--- src/rtl/tri_seq_ctrl.sv ---
// tri_seq_ctrl: point-in-triangle tester, one shared edge-sign unit.
// Optional macro TRI_EARLY_EXIT_EN: skip edge 2 once the outcome is known.
module tri_seq_ctrl #(
  parameter int W     = 12,
  parameter int CNT_W = 16
) (
  input  logic                clk,
  input  logic                rst_n,
  input  logic                in_valid,
  output logic                in_ready,
  input  logic signed [W-1:0] x0,
  input  logic signed [W-1:0] y0,
  input  logic signed [W-1:0] x1,
  input  logic signed [W-1:0] y1,
  input  logic signed [W-1:0] x2,
  input  logic signed [W-1:0] y2,
  input  logic signed [W-1:0] x3,
  input  logic signed [W-1:0] y3,
  output logic                out_valid,
  input  logic                out_ready,
  output logic                out_in,
  output logic                busy,
  input  logic                clr_cnt,
  output logic [CNT_W-1:0]    hit_cnt
);

  typedef enum logic [2:0] {
    IDLE,
    EDGE0,
    EDGE1,
    EDGE2,
    DONE
  } state_t;

  localparam int DW = W + 1;
  localparam int PW = 2 * W + 2;

  state_t state, nstate;

  logic signed [W-1:0] px [4];
  logic signed [W-1:0] py [4];
  logic signed [W-1:0] bx, by, cx, cy;
  logic signed [DW-1:0] d1, d2, d3, d4;
  logic signed [PW-1:0] p1, p2;
  logic s;
  logic g0, g1;
  logic acc, hs;

  function automatic logic signed [DW-1:0] ext1(
    input logic signed [W-1:0] v
  );
    return {v[W-1], v};
  endfunction

  function automatic logic signed [PW-1:0] ext2(
    input logic signed [DW-1:0] v
  );
    return {{(PW-DW){v[DW-1]}}, v};
  endfunction

  assign acc = in_valid & in_ready;
  assign hs  = out_valid & out_ready;

  // Operand select for the shared sign unit.
  always_comb begin
    bx = px[1];
    by = py[1];
    cx = px[2];
    cy = py[2];
    unique case (1'b1)
      state == EDGE1: begin
        bx = px[2];
        by = py[2];
        cx = px[3];
        cy = py[3];
      end
      state == EDGE2: begin
        bx = px[3];
        by = py[3];
        cx = px[1];
        cy = py[1];
      end
      default: ;
    endcase
  end

  // Edge sign: widened differences and products so nothing wraps.
  always_comb begin
    d1 = ext1(px[0]) - ext1(cx);
    d2 = ext1(by) - ext1(cy);
    d3 = ext1(bx) - ext1(cx);
    d4 = ext1(py[0]) - ext1(cy);
    p1 = ext2(d1) * ext2(d2);
    p2 = ext2(d3) * ext2(d4);
    s  = (p1 < p2);
  end

  // State register.
  always_ff @(posedge clk or negedge rst_n) begin
    if (!rst_n) state <= IDLE;
    else        state <= nstate;
  end

  // Next-state logic.
  always_comb begin
    nstate = state;
    unique case (state)
      IDLE:  if (acc) nstate = EDGE0;
      EDGE0: nstate = EDGE1;
`ifdef TRI_EARLY_EXIT_EN
      EDGE1: nstate = (s != g0) ? DONE : EDGE2;
`else
      EDGE1: nstate = EDGE2;
`endif
      EDGE2: nstate = DONE;
      DONE:  if (out_ready) nstate = IDLE;
      default: nstate = IDLE;
    endcase
  end

  // Handshake and status outputs decoded from state.
  always_comb begin
    in_ready  = (state == IDLE);
    busy      = (state != IDLE);
    out_valid = (state == DONE);
  end

  // Query capture, per-edge signs and the registered verdict.
  // The edge-2 sign feeds the verdict directly, so it needs no flop.
  always_ff @(posedge clk or negedge rst_n) begin
    if (!rst_n) begin
      for (int i = 0; i < 4; i++) begin
        px[i] <= '0;
        py[i] <= '0;
      end
      g0     <= 1'b0;
      g1     <= 1'b0;
      out_in <= 1'b0;
    end else begin
      if (acc) begin
        px[0] <= x0;
        py[0] <= y0;
        px[1] <= x1;
        py[1] <= y1;
        px[2] <= x2;
        py[2] <= y2;
        px[3] <= x3;
        py[3] <= y3;
      end
      if (state == EDGE0) g0 <= s;
      if (state == EDGE1) begin
        g1 <= s;
`ifdef TRI_EARLY_EXIT_EN
        if (s != g0) out_in <= 1'b0;
`endif
      end
      if (state == EDGE2) out_in <= (g0 == g1) && (g1 == s);
    end
  end

  // Saturating hit counter; clear wins over increment.
  always_ff @(posedge clk or negedge rst_n) begin
    if (!rst_n) begin
      hit_cnt <= '0;
    end else if (clr_cnt) begin
      hit_cnt <= '0;
    end else if (hs && out_in && !(&hit_cnt)) begin
      hit_cnt <= hit_cnt + 1'b1;
    end
  end

endmodule

--- config.mk ---
export PLATFORM = asap7
export DESIGN_NAME = tri_seq_ctrl
export DESIGN_NICKNAME = d
export VERILOG_FILES = /design/src/rtl/tri_seq_ctrl.sv
export SDC_FILE = /design/constraint.sdc
export NUM_CORES = 1
export LEC_CHECK = 0
export ABC_AREA = 1
export BUFFER_PORTS_ARGS = -buffer_cell BUFx4_ASAP7_75t_R
export CAP_MARGIN = 20
export CORE_ASPECT_RATIO = 0.5
export CORE_MARGIN = 1
export CORE_UTILIZATION = 60
export CORNER = TC
export CTS_CLUSTER_DIAMETER = 20
export DETAILED_ROUTE_END_ITERATION = 10
export PLACE_DENSITY = 0.8
export SYNTH_ARGS = -nofsm -noshare
export SYNTH_HDL_FRONTEND = slang
export SYNTH_SLANG_ARGS = --single-unit
--- constraint.sdc ---
# times in ps, capacitances in fF
create_clock -name clk -period 3940 [get_ports clk]
set_clock_uncertainty 20 [all_clocks]
set_input_delay 197 -clock clk [delete_from_list [all_inputs] [get_ports clk]]
set_output_delay 197 -clock clk [all_outputs]
set_load 1 [all_outputs]
# Word level (Yosys, flattened, before mapping)
# Index checks and enable logic that the tools add are counted.
[word_totals] regBits=118 in_bits=101 elab_cells=49 out_inout_bits=20
[op_classes] multipliers=2 add_sub_neg=5 eq_ne=8 mux=9 bitwise=2 n_reduce_logical=9 magnitude_cmp=1
[op_table] op="12-bit case mux with 2 select lines" n=4
[op_table] op="13-bit by 13-bit multiplier with 26-bit output" n=2
[op_table] op="12-bit by 12-bit subtractor with 13-bit output" n=4
[op_table] op="16-bit 2-to-1 mux" n=2
[op_table] op="26-bit less-than comparator" n=1
[op_table] op="16-bit by 1-bit adder with 16-bit output, second input constant" n=1
[op_table] op="16-bit AND reduction" n=1
[op_table] op="3-bit case mux with 5 select lines" n=1
[op_table] op="3-bit by 2-bit equality test with 1-bit output, second input constant" n=2
[op_table] op="3-bit 2-to-1 mux" n=2
[op_table] op="2-bit by 1-bit inequality test with 1-bit output, second input constant" n=2
[op_table] op="3-bit by 1-bit equality test with 1-bit output, second input constant" n=1
[op_table] op="3-bit equality test, second input constant" n=1
[op_table] op="1-bit logical AND" n=3
[op_table] op="3-bit zero test" n=1
[op_table] op="3-bit nonzero test" n=1
[op_table] op="1-bit AND" n=2
[op_table] op="1-bit equality test" n=2
[op_table] op="2-bit AND reduction" n=1
[op_table] op="2-bit nonzero test" n=1
[op_table] op="1-bit zero test" n=1

# Depth between registers and ports, before layout
# Gate-level depths: netlist of the first run.
[depth] depth_word=7 depth_mapped=57 ltp_nobuf=52

# Worst setup path after synthesis of the first run
# No wires, ideal clock.
[synth_timing] kind="flip-flop to flip-flop" from="reg state[2]" to="reg out_in" slack_ps=2327.0 t_arrival_ps=1569.9 setup_ps=23.1 path_stages_with_launch=52 n_path_buf=5 path_cell_list="DFFASRHQNx1 BUFx6f NAND2x1 BUFx3 BUFx2 BUFx2 AO22x1 AO21x1 INVx1 FAx1 OA21x2 AOI21x1 OA21x2 FAx1 INVx1 AO221x1 NAND2x1 AOI21x1 [... 16 more ...] INVx1 AND2x2 AO21x1 AO21x1 INVx1 OA21x2 OA21x2 OAI21x1 INVx1 OAI21x1 INVx1 AOI21x1 OAI21x1 NOR2x1 NAND2x1 OAI21x1 AND2x2 OAI21x1"
[synth_between] elab_chain_len=7 elab_cells_between_ends=15 cone_classes="add/sub: 4; mul: 2; order compare: 1; eq/ne: 3; mux: 4; reduce/logical: 1"
[synth_lines] element="start, declared" line_no="38" text="state_t state, nstate;"
[synth_lines] element="start signal, assigned" line_no="101" text="else state <= nstate;"
[synth_lines] element="3-bit by 2-bit equality test with 1-bit output (on tied branches)" line_no="77, 157, 71"
[synth_lines] element="12-bit case mux with 2 select lines" line_no="70" text="unique case (1'b1)"
[synth_lines] element="12-bit by 12-bit subtractor with 13-bit output (on tied branches)"
[synth_lines] element="13-bit by 13-bit multiplier with 26-bit output (on tied branches)" line_no="93, 94"
[synth_lines] element="26-bit less-than comparator" line_no="95" text="s = (p1 < p2);"
[synth_lines] element="1-bit equality test" line_no="157" text="if (state == EDGE2) out_in <= (g0 == g1) && (g1 == s);"
[synth_lines] element="1-bit logical AND" line_no="157"
[synth_lines] element="end signal, assigned" line_no="157"
[synth_lines] element="end, declared" line_no="21" text="output logic out_in,"
# Several ways; a longest one is shown, not always the timed one.
# A chain may end at the register's enable or synchronous reset.

# Worst setup path in the final report of the first run
# Ends and elaborated chain as after synthesis.

==> results of run 1 <==
-- how the worst max path moves through the flow --
stage / start / end / cells after the start
global route: state[2] / out_in / 46
floorplan: state[2] / out_in / 51
finish: state[2] / out_in / 46
global placement: state[2] / out_in / 47
CTS: state[2] / out_in / 46
detailed placement: state[2] / out_in / 46
-- kinds of logic (layout without fill, tap and decap cells) --
group,after synthesis,in the layout,synth area share [%]
AO/OA/AOI/OAI,536,536,17.3
XOR/XNOR,226,226,10.8
other,1,118,0.0130
buffers and inverters,815,883,11.7
flip-flops,118,118,13.3
AND/OR/NAND/NOR,1026,1026,28.3
adder cells (fa/ha/maj),310,310,18.5
-- cells in the final DEF, fill, tap and decap left out, drive strengths merged --
cell       instances
OA21              72
AOI211             7
XOR2             190
OAI22              4
XNOR2             36
NOR3              19
AND3             145
AND2             259
OAI21             98
AOI22             21
INV              727
AO32              12
NAND3             31
NOR2             276
BUF              156
AO21             178
AO22              16
AND4               2
NAND2            261
OR3               15
OR2               17
DFFASRHQN        118
TIEHI            118
AOI221             2
OA211              7
AO221             14
MAJ               14
OA22               4
FA               296
AOI21            101
OR5                1
-- critical path, delay by kind of cell, from the launching register on --
family	cells	cell delay (ps)
AOI/OAI and AO/OA	17	420
xor gates and xnor gates	2	82
adders and majority gates	7	503
buffers and inverters	9	280
DFF	1	131
and+or+nand+nor	11	314
-- per-layer routing --
layer  up-vias  routed length, µm  global-route usage, %
M7           -                  0                      0
M6           0                  0                      0
M5           4                129                   1.65
M4         163               1020                   4.28
M3        1713               3240                   25.3
M2       13300               2260                   29.6
M1        8802                  -                      -
-- per-stage QoR --
step           hold WS, ps  utilization (%)  area [µm²]  worst slack [ps]
2_1_floorplan         38.7                -         342              2327
3_3_place_gp          42.2             63.9         352              2191
3_5_place_dp          43.5             63.9         352              2148
4_1_cts               43.3             65.1         359              2141
5_1_grt               45.7             65.1         359              2051
6_report              43.5             65.1         359              2134
-- flip-flops by register name, indices dropped and copies added, names as in the netlist --
register  flops
px           48
py           48
hit_cnt      16
state         3
g0            1
g1            1
out_in        1
-- area by class of cell --
type	instances	area share [%]
tie cells	118	1.44
well taps	153	1.24
flip-flops and latches	118	12.5
clock inverters	6	0.134
multi-input cells	2098	70.3
inverters	721	8.87
clock buffers	24	1.79
repair buffers	132	3.72
==> reports/qor.log, run 1 <==
[final_layout] number of filler cells placed in the layout 2884
[place] Buffers on Ports 120
[place] Final HPWL DP 5730 µm
[critical_path] endpoint arrival time on the critical path 1835 ps
[synth] largest area contributor in the synthesized netlist FAx1
[clock_network] TritonCTS clock tree built
[synth] share of synthesized registers carrying an async set or reset 100%
[synth] most frequently used cell type in the post-synthesis netlist INVx1
[die] Initial Util 61.1%
[die] ports placed on the boundary 121
[sta] tightest slew margin relative to the limit 12.5%
[clock_network] number of H-tree branching levels 4
[sta] final period demand of the worst path 1806 ps
[clock_network] root buf cell BUFx8
[clock_network] number of setup buffers added after CTS 0
[final_layout] Synth-to-Final Area Change 6.60%
[synth] most common library cells after synthesis INVx1, FAx1, NOR2x1
[die] Core Rows 61
[sta] setup tns final 0 ps
[critical_path] cell repeated most along the worst path INVx1
[drt] post-DR wirelength/cell 1.97 µm
[critical_path] startpoint kind of the worst setup timing path register
[global_route] GRT Residual Overflow 0
[place] Placed Cells incl. Taps 3340
[synth] Post-Syn Area per Cell 0.111 µm²
[global_route] number of global-route vias before repair 22900
[drt] number of vias after detailed routing 24000
[sta] f_max 554 MHz
[global_route] pin count of the biggest net entering global routing 121
[clock_network] clock transition at the register clock pins on the worst setup and hold paths after CTS 13 ps
[drt] DRC viols 0
[sta] fin. max-slew vios 0
[run_status] run status complete, no violations
[sta] RSZ-0062 raised after global routing false
[final_layout] number of antenna repair diodes 0
[synth] post-synth cell types 45
[final_layout] count of nets after finishing 3603
[critical_path] critical register-to-register path startpoint state[2]
[final_layout] sequential standard cell area 44.7 µm²
[critical_path] longest individual stage delay on the worst path 140 ps
[final_layout] final instance count without filler cells 3370
[synth] Cell Area, Synth 336 µm²
[run] max-capacitance violation count 0
[synth] largest cells by area after synthesis FAx1, DFFASRHQNx1, INVx1
[die] DIE WIDTH 35.5 µm
[drt] number of antenna-violating nets in the routed design 0
[synth] Yosys warning count 1
[drt] routed via count divided by cell count 7.13
[hold_path] startpoint of the tightest hold check path hit_cnt[15]
[clock_network] number of sinks on the clock net 118
[synth] fraction of post-synthesis cell area in the top cell type by area 18.0%
[final_layout] proportion of layout cells with a drive suffix above 1 24.9%
[global_route] overall global routing resource usage 12.5%
[critical_path] biggest fanout along the worst timing path 35
[critical_path] Worst setup EP type register
[synth] Post-Syn Instances 3032
[synth] flip-flop cell with the highest count after synthesis DFFASRHQNx1
[sta] Setup violations, final 0
[critical_path] path type of the worst setup path register to register
[hold_path] HP Class register to register
[hold_path] worst hold path endpoint hit_cnt[15]
[sta] Least-Margin Pin Slew 280 ps
[clock_network] maximum buffer depth of the clock tree 2
[sta] number of hold violations in the final report 0
[critical_path] Req. time, crit path 3969 ps
[critical_path] FF-to-FF End out_in
[synth] register bit total from synthesis 118
[clock_network] post-cts sizing count 0
[clock_network] Worst-Skew Late Latency 89 ps
[critical_path] slack of the worst reg-to-reg path 2134 ps
[die] Die Area 665 µm²
[final_layout] multi-input gate area in the final layout 252 µm²
[clock_network] TritonCTS buffer count 17
[place] last weighted congestion value of the routability-driven placer 0.625
[sta] fraction of the cycle the final worst path needs 45.8%
[die] floorplan die height 18.7 µm
[critical_path] crit path max-delay cell type FAx1
[drt] final wirelength 6650 µm
[drt] 1st-iter DRT viols 562
[clock_network] total of hold buffers inserted after clock tree synthesis 0
[synth] sequential cell area fraction in the yosys report 13.3%
[die] Placeable Area 551 µm²
[drt] drt first pass iters 4
[critical_path] length in cells of the worst reg-to-reg path 46
[hold_path] worst hold path cell count 1
[global_route] first-pass GRT wire length 11000 µm
Power of run 1 is left out: the tool's default activity adds up to more than one toggle a clock period on the data nets, which glitch-free logic cannot reach.
==> run 2: changes to the inputs <==
==> config.mk (replaced) <==
export PLATFORM = asap7
export DESIGN_NAME = tri_seq_ctrl
export DESIGN_NICKNAME = d
export VERILOG_FILES = /design/src/rtl/tri_seq_ctrl.sv
export SDC_FILE = /design/constraint.sdc
export NUM_CORES = 1
export LEC_CHECK = 0
export ABC_AREA = 0
export BUFFER_PORTS_ARGS = -buffer_cell BUFx4_ASAP7_75t_R
export CAP_MARGIN = 20
export CORE_ASPECT_RATIO = 0.5
export CORE_MARGIN = 1
export CORE_UTILIZATION = 58
export CORNER = TC
export CTS_CLUSTER_DIAMETER = 20
export DETAILED_ROUTE_END_ITERATION = 10
export PLACE_DENSITY = 0.81
export SYNTH_ARGS = -nofsm -noshare
export SYNTH_HDL_FRONTEND = slang
export SYNTH_SLANG_ARGS = --single-unit
==> constraint.sdc (replaced) <==
# times in ps, capacitances in fF
create_clock -name clk -period 1450 [get_ports clk]
set_clock_uncertainty 20 [all_clocks]
set_input_delay 72.5 -clock clk [delete_from_list [all_inputs] [get_ports clk]]
set_output_delay 72.5 -clock clk [all_outputs]
set_load 1 [all_outputs]
==> run 2 against run 1 <==
The flow now finishes with violations (negative hold slack, negative setup slack). Maximum frequency up 22%. Global-route usage up 1.0 points. Critical path depth decreased by 1. Clock-buffer cell count shrank 6. Via count grew 12%.
==> reports/qor.log, run 2 <==
[run_status] run status finished with violations
[run_status] violations in the final reports negative hold slack, negative setup slack
[critical_path] longest individual stage delay on the worst path 80 ps [-61 ps]
[synth] Post-Syn Instances 3037 [+0.16%]
[run] max-capacitance violation count 0 [unchanged]
[place] last weighted congestion value of the routability-driven placer 0.612 [-2.1%]
[die] Core Rows 63 [+3.3%]
[global_route] first-pass GRT wire length 12500 µm [+14%]
[global_route] overall global routing resource usage 13.5% [+1.0 points]
[synth] largest cells by area after synthesis FAx1, DFFASRHQNx1, XNOR2x2
[place] Placed Area 372 µm² [+5.8%]
[clock_network] TritonCTS clock tree built
[final_layout] count of nets after finishing 3804 [+5.6%]
[sta] RSZ-0062 raised after global routing true
[hold_path] HP Class primary input to asynchronous set/reset pin
[global_route] pin count of the biggest net entering global routing 149 [+23%]
[sta] Least-Margin Pin Slew 212 ps [-68.4 ps]
[critical_path] cell repeated most along the worst path FAx1
[clock_network] maximum buffer depth of the clock tree 2 [unchanged]
[synth] most frequently used cell type in the post-synthesis netlist INVx1
[drt] M2 routed wirelength after detailed routing 2540 µm [+12%]
[drt] number of antenna-violating nets in the routed design 0 [unchanged]
[synth] Yosys warning count 1 [unchanged]
[drt] routed via count divided by cell count 7.52 [+5.5%]
[synth] flip-flop cell with the highest count after synthesis DFFASRHQNx1
[die] ports placed on the boundary 121 [unchanged]
[sta] final period demand of the worst path 1480 ps [-326 ps]
[sta] f_max 676 MHz [+22%]
[drt] drt first pass iters 6 [+2]
[global_route] number of global-route vias before repair 25200 [+9.8%]
[drt] number of vias after detailed routing 26900 [+12%]
[sta] Setup violations, final 3 [+3]
[synth] Post-Syn Area per Cell 0.115 µm² [+3.6%]
[die] floorplan die height 19.3 µm [+3.2%]
[final_layout] number of antenna repair diodes 0 [unchanged]
[sta] fin. max-slew vios 0 [unchanged]
[critical_path] Req. time, crit path 1480 ps [-2490 ps]
[drt] final wirelength 7810 µm [+17%]
[final_layout] top library cells by usage in the layout, fill and taps aside INVx1, FAx1, AND2x2
[critical_path] biggest fanout along the worst timing path 46 [+31%]
[place] Final HPWL DP 6390 µm [+11%]
[sta] WHS -2.88 ps [-46.4 ps]
[final_layout] Synth-to-Final Area Change 12.0%
[clock_network] number of sinks on the clock net 118 [unchanged]
[critical_path] crit path max-delay cell type FAx1
[final_layout] proportion of layout cells with a drive suffix above 1 38.0% [+13 points]
[drt] 1st-iter DRT viols 784 [+40%]
[clock_network] number of H-tree branching levels 4 [unchanged]
[synth] share of synthesized registers carrying an async set or reset 100% [unchanged]
[critical_path] endpoint arrival time on the critical path 1509 ps [-326 ps]
[critical_path] slack of the worst reg-to-reg path -30 ps [-2164 ps]
[sta] setup tns final -79.9 ps [-79.9 ps]
[sta] tightest slew margin relative to the limit 33.9% [+21 points]
[clock_network] clock transition at the register clock pins on the worst setup and hold paths after CTS 14 ps [about the same]
[critical_path] path type of the worst setup path register to register
[die] Initial Util 59.2% [-1.9 points]
[die] Die Area 710 µm² [+6.7%]
[sta] number of hold violations in the final report 8 [+8]
[critical_path] startpoint kind of the worst setup timing path register
[die] Placeable Area 590 µm² [+7.1%]
[synth] post-synth cell types 47 [+4.4%]
[critical_path] Worst setup EP type register
[drt] total length of routed M4 wires 1200 µm [+18%]
[final_layout] area of all placed cells without fillers 391 µm² [+9.0%]
[synth] register bit total from synthesis 118 [unchanged]
[sta] PnR worst setup slack -29.7 ps [-2164 ps]
[clock_network] Worst-Skew Late Latency 98 ps [+9 ps]
[sta] fraction of the cycle the final worst path needs 102% [+56 points]
[place] Buffers on Ports 120 [unchanged]
[synth] fraction of post-synthesis cell area in the top cell type by area 17.3% [-0.65 points]
[synth] Cell Area, Synth 349 µm² [+3.8%]
[die] DIE WIDTH 36.7 µm [+3.4%]
[synth] largest area contributor in the synthesized netlist FAx1
[clock_network] TritonCTS buffer count 17 [unchanged]
[global_route] GRT Residual Overflow 0 [unchanged]
[final_layout] Top Registers px: 48 flops, py: 48 flops, hit_cnt: 16 flops
[final_layout] most frequent standard cell in the layout excluding fill and tap cells INVx1
[synth] sequential cell area fraction in the yosys report 12.8% [-0.48 points]
[drt] DRC viols 0 [unchanged]
[clock_network] root buf cell BUFx8
[drt] M3 WL post-DR 3910 µm [+21%]
[synth] most common library cells after synthesis INVx1, FAx1, AND2x2
[drt] post-DR wirelength/cell 2.18 µm [+11%]
-- run 2: changes by cell type in the layout (fill, tap and decap cells not counted), sizes merged, moves of 67 or more --
cell / previous run / this run
AO21: 178 / 249
AOI21: 101 / 34
BUF: 156 / 398
INV: 727 / 566
NAND2: 261 / 178
NOR2: 276 / 190
OAI21: 98 / 30
OR3: 15 / 111
XNOR2: 36 / 212
XOR2: 190 / 87
-- run 2: metrics by stage --
step	util [%]	setup WS (ps)	instances
finish	66.3	-29.7	3578
global route	66.3	-67.1	3578
CTS	66.1	-2.92	3570
detailed placement	63.1	-52.3	3411
global placement	63.1	-29.6	3411
floorplan	-	-130	3154
-- run 2: final timing paths --
check / to / cells past startpoint / start
worst max-delay path: out_in / 45 / state[0]
max in group asynchronous: g1 / 3 / rst_n
min in group clk: py[15] / 3 / y2[3]
worst max register to register: out_in / 45 / state[0]
worst min register to register: g1 / 2 / g1
worst min-delay path: py[33] / 2 / rst_n
-- run 2: layer usage --
| metal | part of all wire (%) | up-vias | GRT usage (%) |
|---|---|---|---|
| M3 | 50 | 2133 | 28.0 |
| M2 | 32 | 15000 | 31.3 |
| M1 | - | 9623 | - |
| M4 | 15 | 204 | 4.36 |
| M6 | 0.10 | 0 | 0 |
| M7 | 0 | - | 0 |
| M5 | 2.0 | 6 | 1.86 |
-- run 2: what timing repair did --
| action | 4_1_cts | 5_1_grt |
|---|---|---|
| gates resized for setup | 10 | 5 |
| setup buffers | 28 | 7 |
| endpoints found under the hold margin | 125 | 0 |
| cloned | 1 | 0 |
| endpoints found under the setup margin | 3 | 3 |
| hold buffers | 98 | 0 |
| pin swaps | 36 | 16 |
-- run 2: kinds of logic (layout without fill, tap and decap cells) --
| logic type | count (synthesis) | count (layout) | share of synthesized area [%] |
|---|---|---|---|
| simple gates | 1003 | 1003 | 25.7 |
| xor+xnor | 299 | 299 | 13.7 |
| fa+ha+maj | 374 | 374 | 20.2 |
| flops | 118 | 118 | 12.8 |
| other cells | 1 | 118 | 0.0125 |
| compound gates | 540 | 540 | 17.3 |
| buf+inv | 702 | 968 | 10.1 |
-- run 2: critical path, delay by kind of cell, from the launching register on --
family | cells | cell delay [ps]
adders and majority gates | 8 | 418
and+or+nand+nor | 11 | 254
DFF | 1 | 64
AOI/OAI and AO/OA | 14 | 348
buffers and inverters | 9 | 184
xor gates and xnor gates | 3 | 129
-- run 2: layout make-up --
cell class | count | area (µm²)
fillers | 2823 | 199
clock buffers | 18 | 5.48
repair buffers | 380 | 35.0
clock inverters | 14 | 2.27
tie cells | 118 | 5.16
flip-flops and latches | 118 | 44.7
inverters | 556 | 24.5
multi-input cells | 2216 | 269
well taps | 158 | 4.61
Power of run 2 is left out for the same reason.
==> run 3: changes to the inputs <==
==> constraint.sdc (replaced) <==
# times in ps, capacitances in fF
create_clock -name clk -period 1450 [get_ports clk]
set_clock_uncertainty 20 [all_clocks]
set_input_delay 217.5 -clock clk [delete_from_list [all_inputs] [get_ports clk]]
set_output_delay 217.5 -clock clk [all_outputs]
set_load 1 [all_outputs]
==> run 3 against run 2 <==
The run ends with negative setup slack unresolved. Utilization decreased by 1.2 points. Maximum frequency is 0.16% higher. Worst setup slack gained 2.3 ps. Hold slack gained 58 ps. Critical path depth is the same. Sequential share of layout area is 0.21 points higher. Global-route usage down 0.27 points. First-iteration DRC count down 6.8%. Via count is 2.2% lower. Clock-buffer cell count is the same. Critical path type unchanged. Critical endpoint unchanged.
==> reports/qor.log, run 3 (synthesized netlist as in run 2, its figures left out) <==
[run_status] run status finished with violations
[run_status] violations in the final reports negative setup slack
[critical_path] length in cells of the worst reg-to-reg path 45 [unchanged]
[critical_path] cell repeated most along the worst path FAx1
[sta] final period demand of the worst path 1477 ps [-2.29 ps]
[sta] fraction of the cycle the final worst path needs 102% [-0.16 points]
[clock_network] maximum buffer depth of the clock tree 2 [unchanged]
[critical_path] Worst setup EP type register
[final_layout] Top Registers px: 48 flops, py: 48 flops, hit_cnt: 16 flops
[drt] drt first pass iters 6 [unchanged]
[hold_path] worst hold path cell count 2
[final_layout] Synth-to-Final Area Change 9.98%
[drt] M3 WL post-DR 3830 µm [-2.2%]
[clock_network] TritonCTS buffer count 17 [unchanged]
[clock_network] Worst-Skew Late Latency 99 ps [about the same]
[sta] RSZ-0062 raised after global routing true
[drt] highest routing layer actually used M5
[place] Final HPWL DP 6390 µm [unchanged]
[clock_network] number of sinks on the clock net 118 [unchanged]
[final_layout] most frequent standard cell in the layout excluding fill and tap cells INVx1
[global_route] pin count of the biggest net entering global routing 149 [unchanged]
[final_layout] final instance count without filler cells 3480 [-2.7%]
[critical_path] worst path buffer plus inverter count 9 [unchanged]
[place] last weighted congestion value of the routability-driven placer 0.612 [unchanged]
[sta] tightest slew margin relative to the limit 37.2% [+3.3 points]
[drt] number of antenna-violating nets in the routed design 0 [unchanged]
[place] Placed Area 372 µm² [unchanged]
[sta] Least-Margin Pin Slew 201 ps [-10.6 ps]
[clock_network] root buf cell BUFx8
[global_route] first-pass GRT wire length 12200 µm [-2.2%]
[critical_path] startpoint kind of the worst setup timing path register
[critical_path] biggest fanout along the worst timing path 46 [unchanged]
[die] ports placed on the boundary 121 [unchanged]
[critical_path] critical register-to-register path startpoint state[0]
[place] Buffers on Ports 120 [unchanged]
[critical_path] Req. time, crit path 1479 ps [about the same]
[final_layout] Core Util, Final 65.1% [-1.2 points]
[final_layout] number of antenna repair diodes 0 [unchanged]
[clock_network] TritonCTS clock tree built
[critical_path] FF-to-FF End out_in
[sta] number of hold violations in the final report 0 [-8]
[drt] post-DR wirelength/cell 2.20 µm [+0.86%]
[die] Initial Util 59.2% [unchanged]
[place] Placed Cells incl. Taps 3411 [unchanged]
[critical_path] path length in cells of the critical path 45 [unchanged]
[drt] DRC viols 0 [unchanged]
[critical_path] largest delay contributor family on the critical path adder cells
[final_layout] proportion of layout cells with a drive suffix above 1 36.2% [-1.8 points]
[sta] PnR worst setup slack -27.4 ps [+2.29 ps]
[hold_path] HP Class register to register
[die] DIE WIDTH 36.7 µm [unchanged]
[clock_network] total of hold buffers inserted after clock tree synthesis 0 [-100%]
[die] floorplan die height 19.3 µm [unchanged]
[global_route] number of global-route vias before repair 24600 [-2.4%]
[final_layout] area of all placed cells without fillers 384 µm² [-1.8%]
[sta] Setup violations, final 3 [unchanged]
[hold_path] startpoint of the tightest hold check path hit_cnt[13]
[drt] final wirelength 7660 µm [-1.9%]
[clock_network] clock transition at the register clock pins on the worst setup and hold paths after CTS 14 ps [about the same]
[die] Core Rows 63 [unchanged]
[final_layout] top library cells by usage in the layout, fill and taps aside INVx1, FAx1, AND2x2
[die] Placeable Area 590 µm² [unchanged]
[critical_path] crit path max-delay cell type FAx1
[global_route] GRT Residual Overflow 0 [unchanged]
[die] Die Area 710 µm² [unchanged]
[sta] fin. max-slew vios 0 [unchanged]
[clock_network] number of H-tree branching levels 4 [unchanged]
[drt] number of vias after detailed routing 26300 [-2.2%]
[run] max-capacitance violation count 0 [unchanged]
[critical_path] longest individual stage delay on the worst path 80 ps [about the same]
[critical_path] endpoint arrival time on the critical path 1507 ps [-3 ps]
[drt] routed via count divided by cell count 7.57 [+0.59%]
[drt] M2 routed wirelength after detailed routing 2510 µm [-1.1%]
[hold_path] worst hold path endpoint hit_cnt[13]
[drt] 1st-iter DRT viols 731 [-6.8%]
[drt] total length of routed M4 wires 1180 µm [-2.0%]
[critical_path] path type of the worst setup path register to register
[global_route] overall global routing resource usage 13.2% [-0.27 points]
[critical_path] slack of the worst reg-to-reg path -27 ps [+2 ps]
[final_layout] count of nets after finishing 3706 [-2.6%]
[critical_path] CP Launch Point state[0]
[sta] f_max 677 MHz [+0.16%]
run 3: changes by cell type in the layout (fill, tap and decap cells not counted):
cell	before	now
BUFx2	98	0
run 3: cell type report:
| cell class | instances | area [µm²] |
|---|---|---|
| flip-flops and latches | 118 | 44.7 |
| clock inverters | 14 | 2.27 |
| repair buffers | 282 | 27.8 |
| clock buffers | 18 | 5.48 |
| multi-input cells | 2216 | 269 |
| inverters | 556 | 24.5 |
| tie cells | 118 | 5.16 |
| fillers | 2892 | 206 |
| well taps | 158 | 4.61 |
run 3: stage by stage:
step | hold slack, ps | setup slack, ps | TNS, ps
floorplan | 37.7 | -130 | -373
global placement | 54.4 | -29.6 | -75.9
detailed placement | 53.9 | -52.3 | -146
CTS | 55.3 | -2.92 | -2.92
global route | 57.2 | -65.7 | -187
finish | 55.5 | -27.4 | -74.1
run 3: worst min-delay path, cell delays in order (launching register included):
cell and delay [ps]:
DFFASRHQNx1 62, NAND2x1 11, AND3x1 16
run 3: worst max path at each step:
stage               endpoint  slack (ps)
floorplan             out_in        -130
global placement      out_in         -30
detailed placement    out_in         -52
CTS                   out_in          -3
global route          out_in         -66
finish                out_in         -27
run 3: what timing repair did:
action	4_1_cts	5_1_grt
gates cloned	1	0
setup buffers	28	7
pin swaps	36	16
endpoints found under the setup margin	3	3
gates resized for setup	10	5
run 3: routing by layer:
layer  up-vias  track usage, %
M1        9428               -
M4         172            4.66
M3        2050            27.3
M7           -               0
M6           0               0
M5           0            1.82
M2       14700            30.6
Power of run 3 is left out for the same reason.
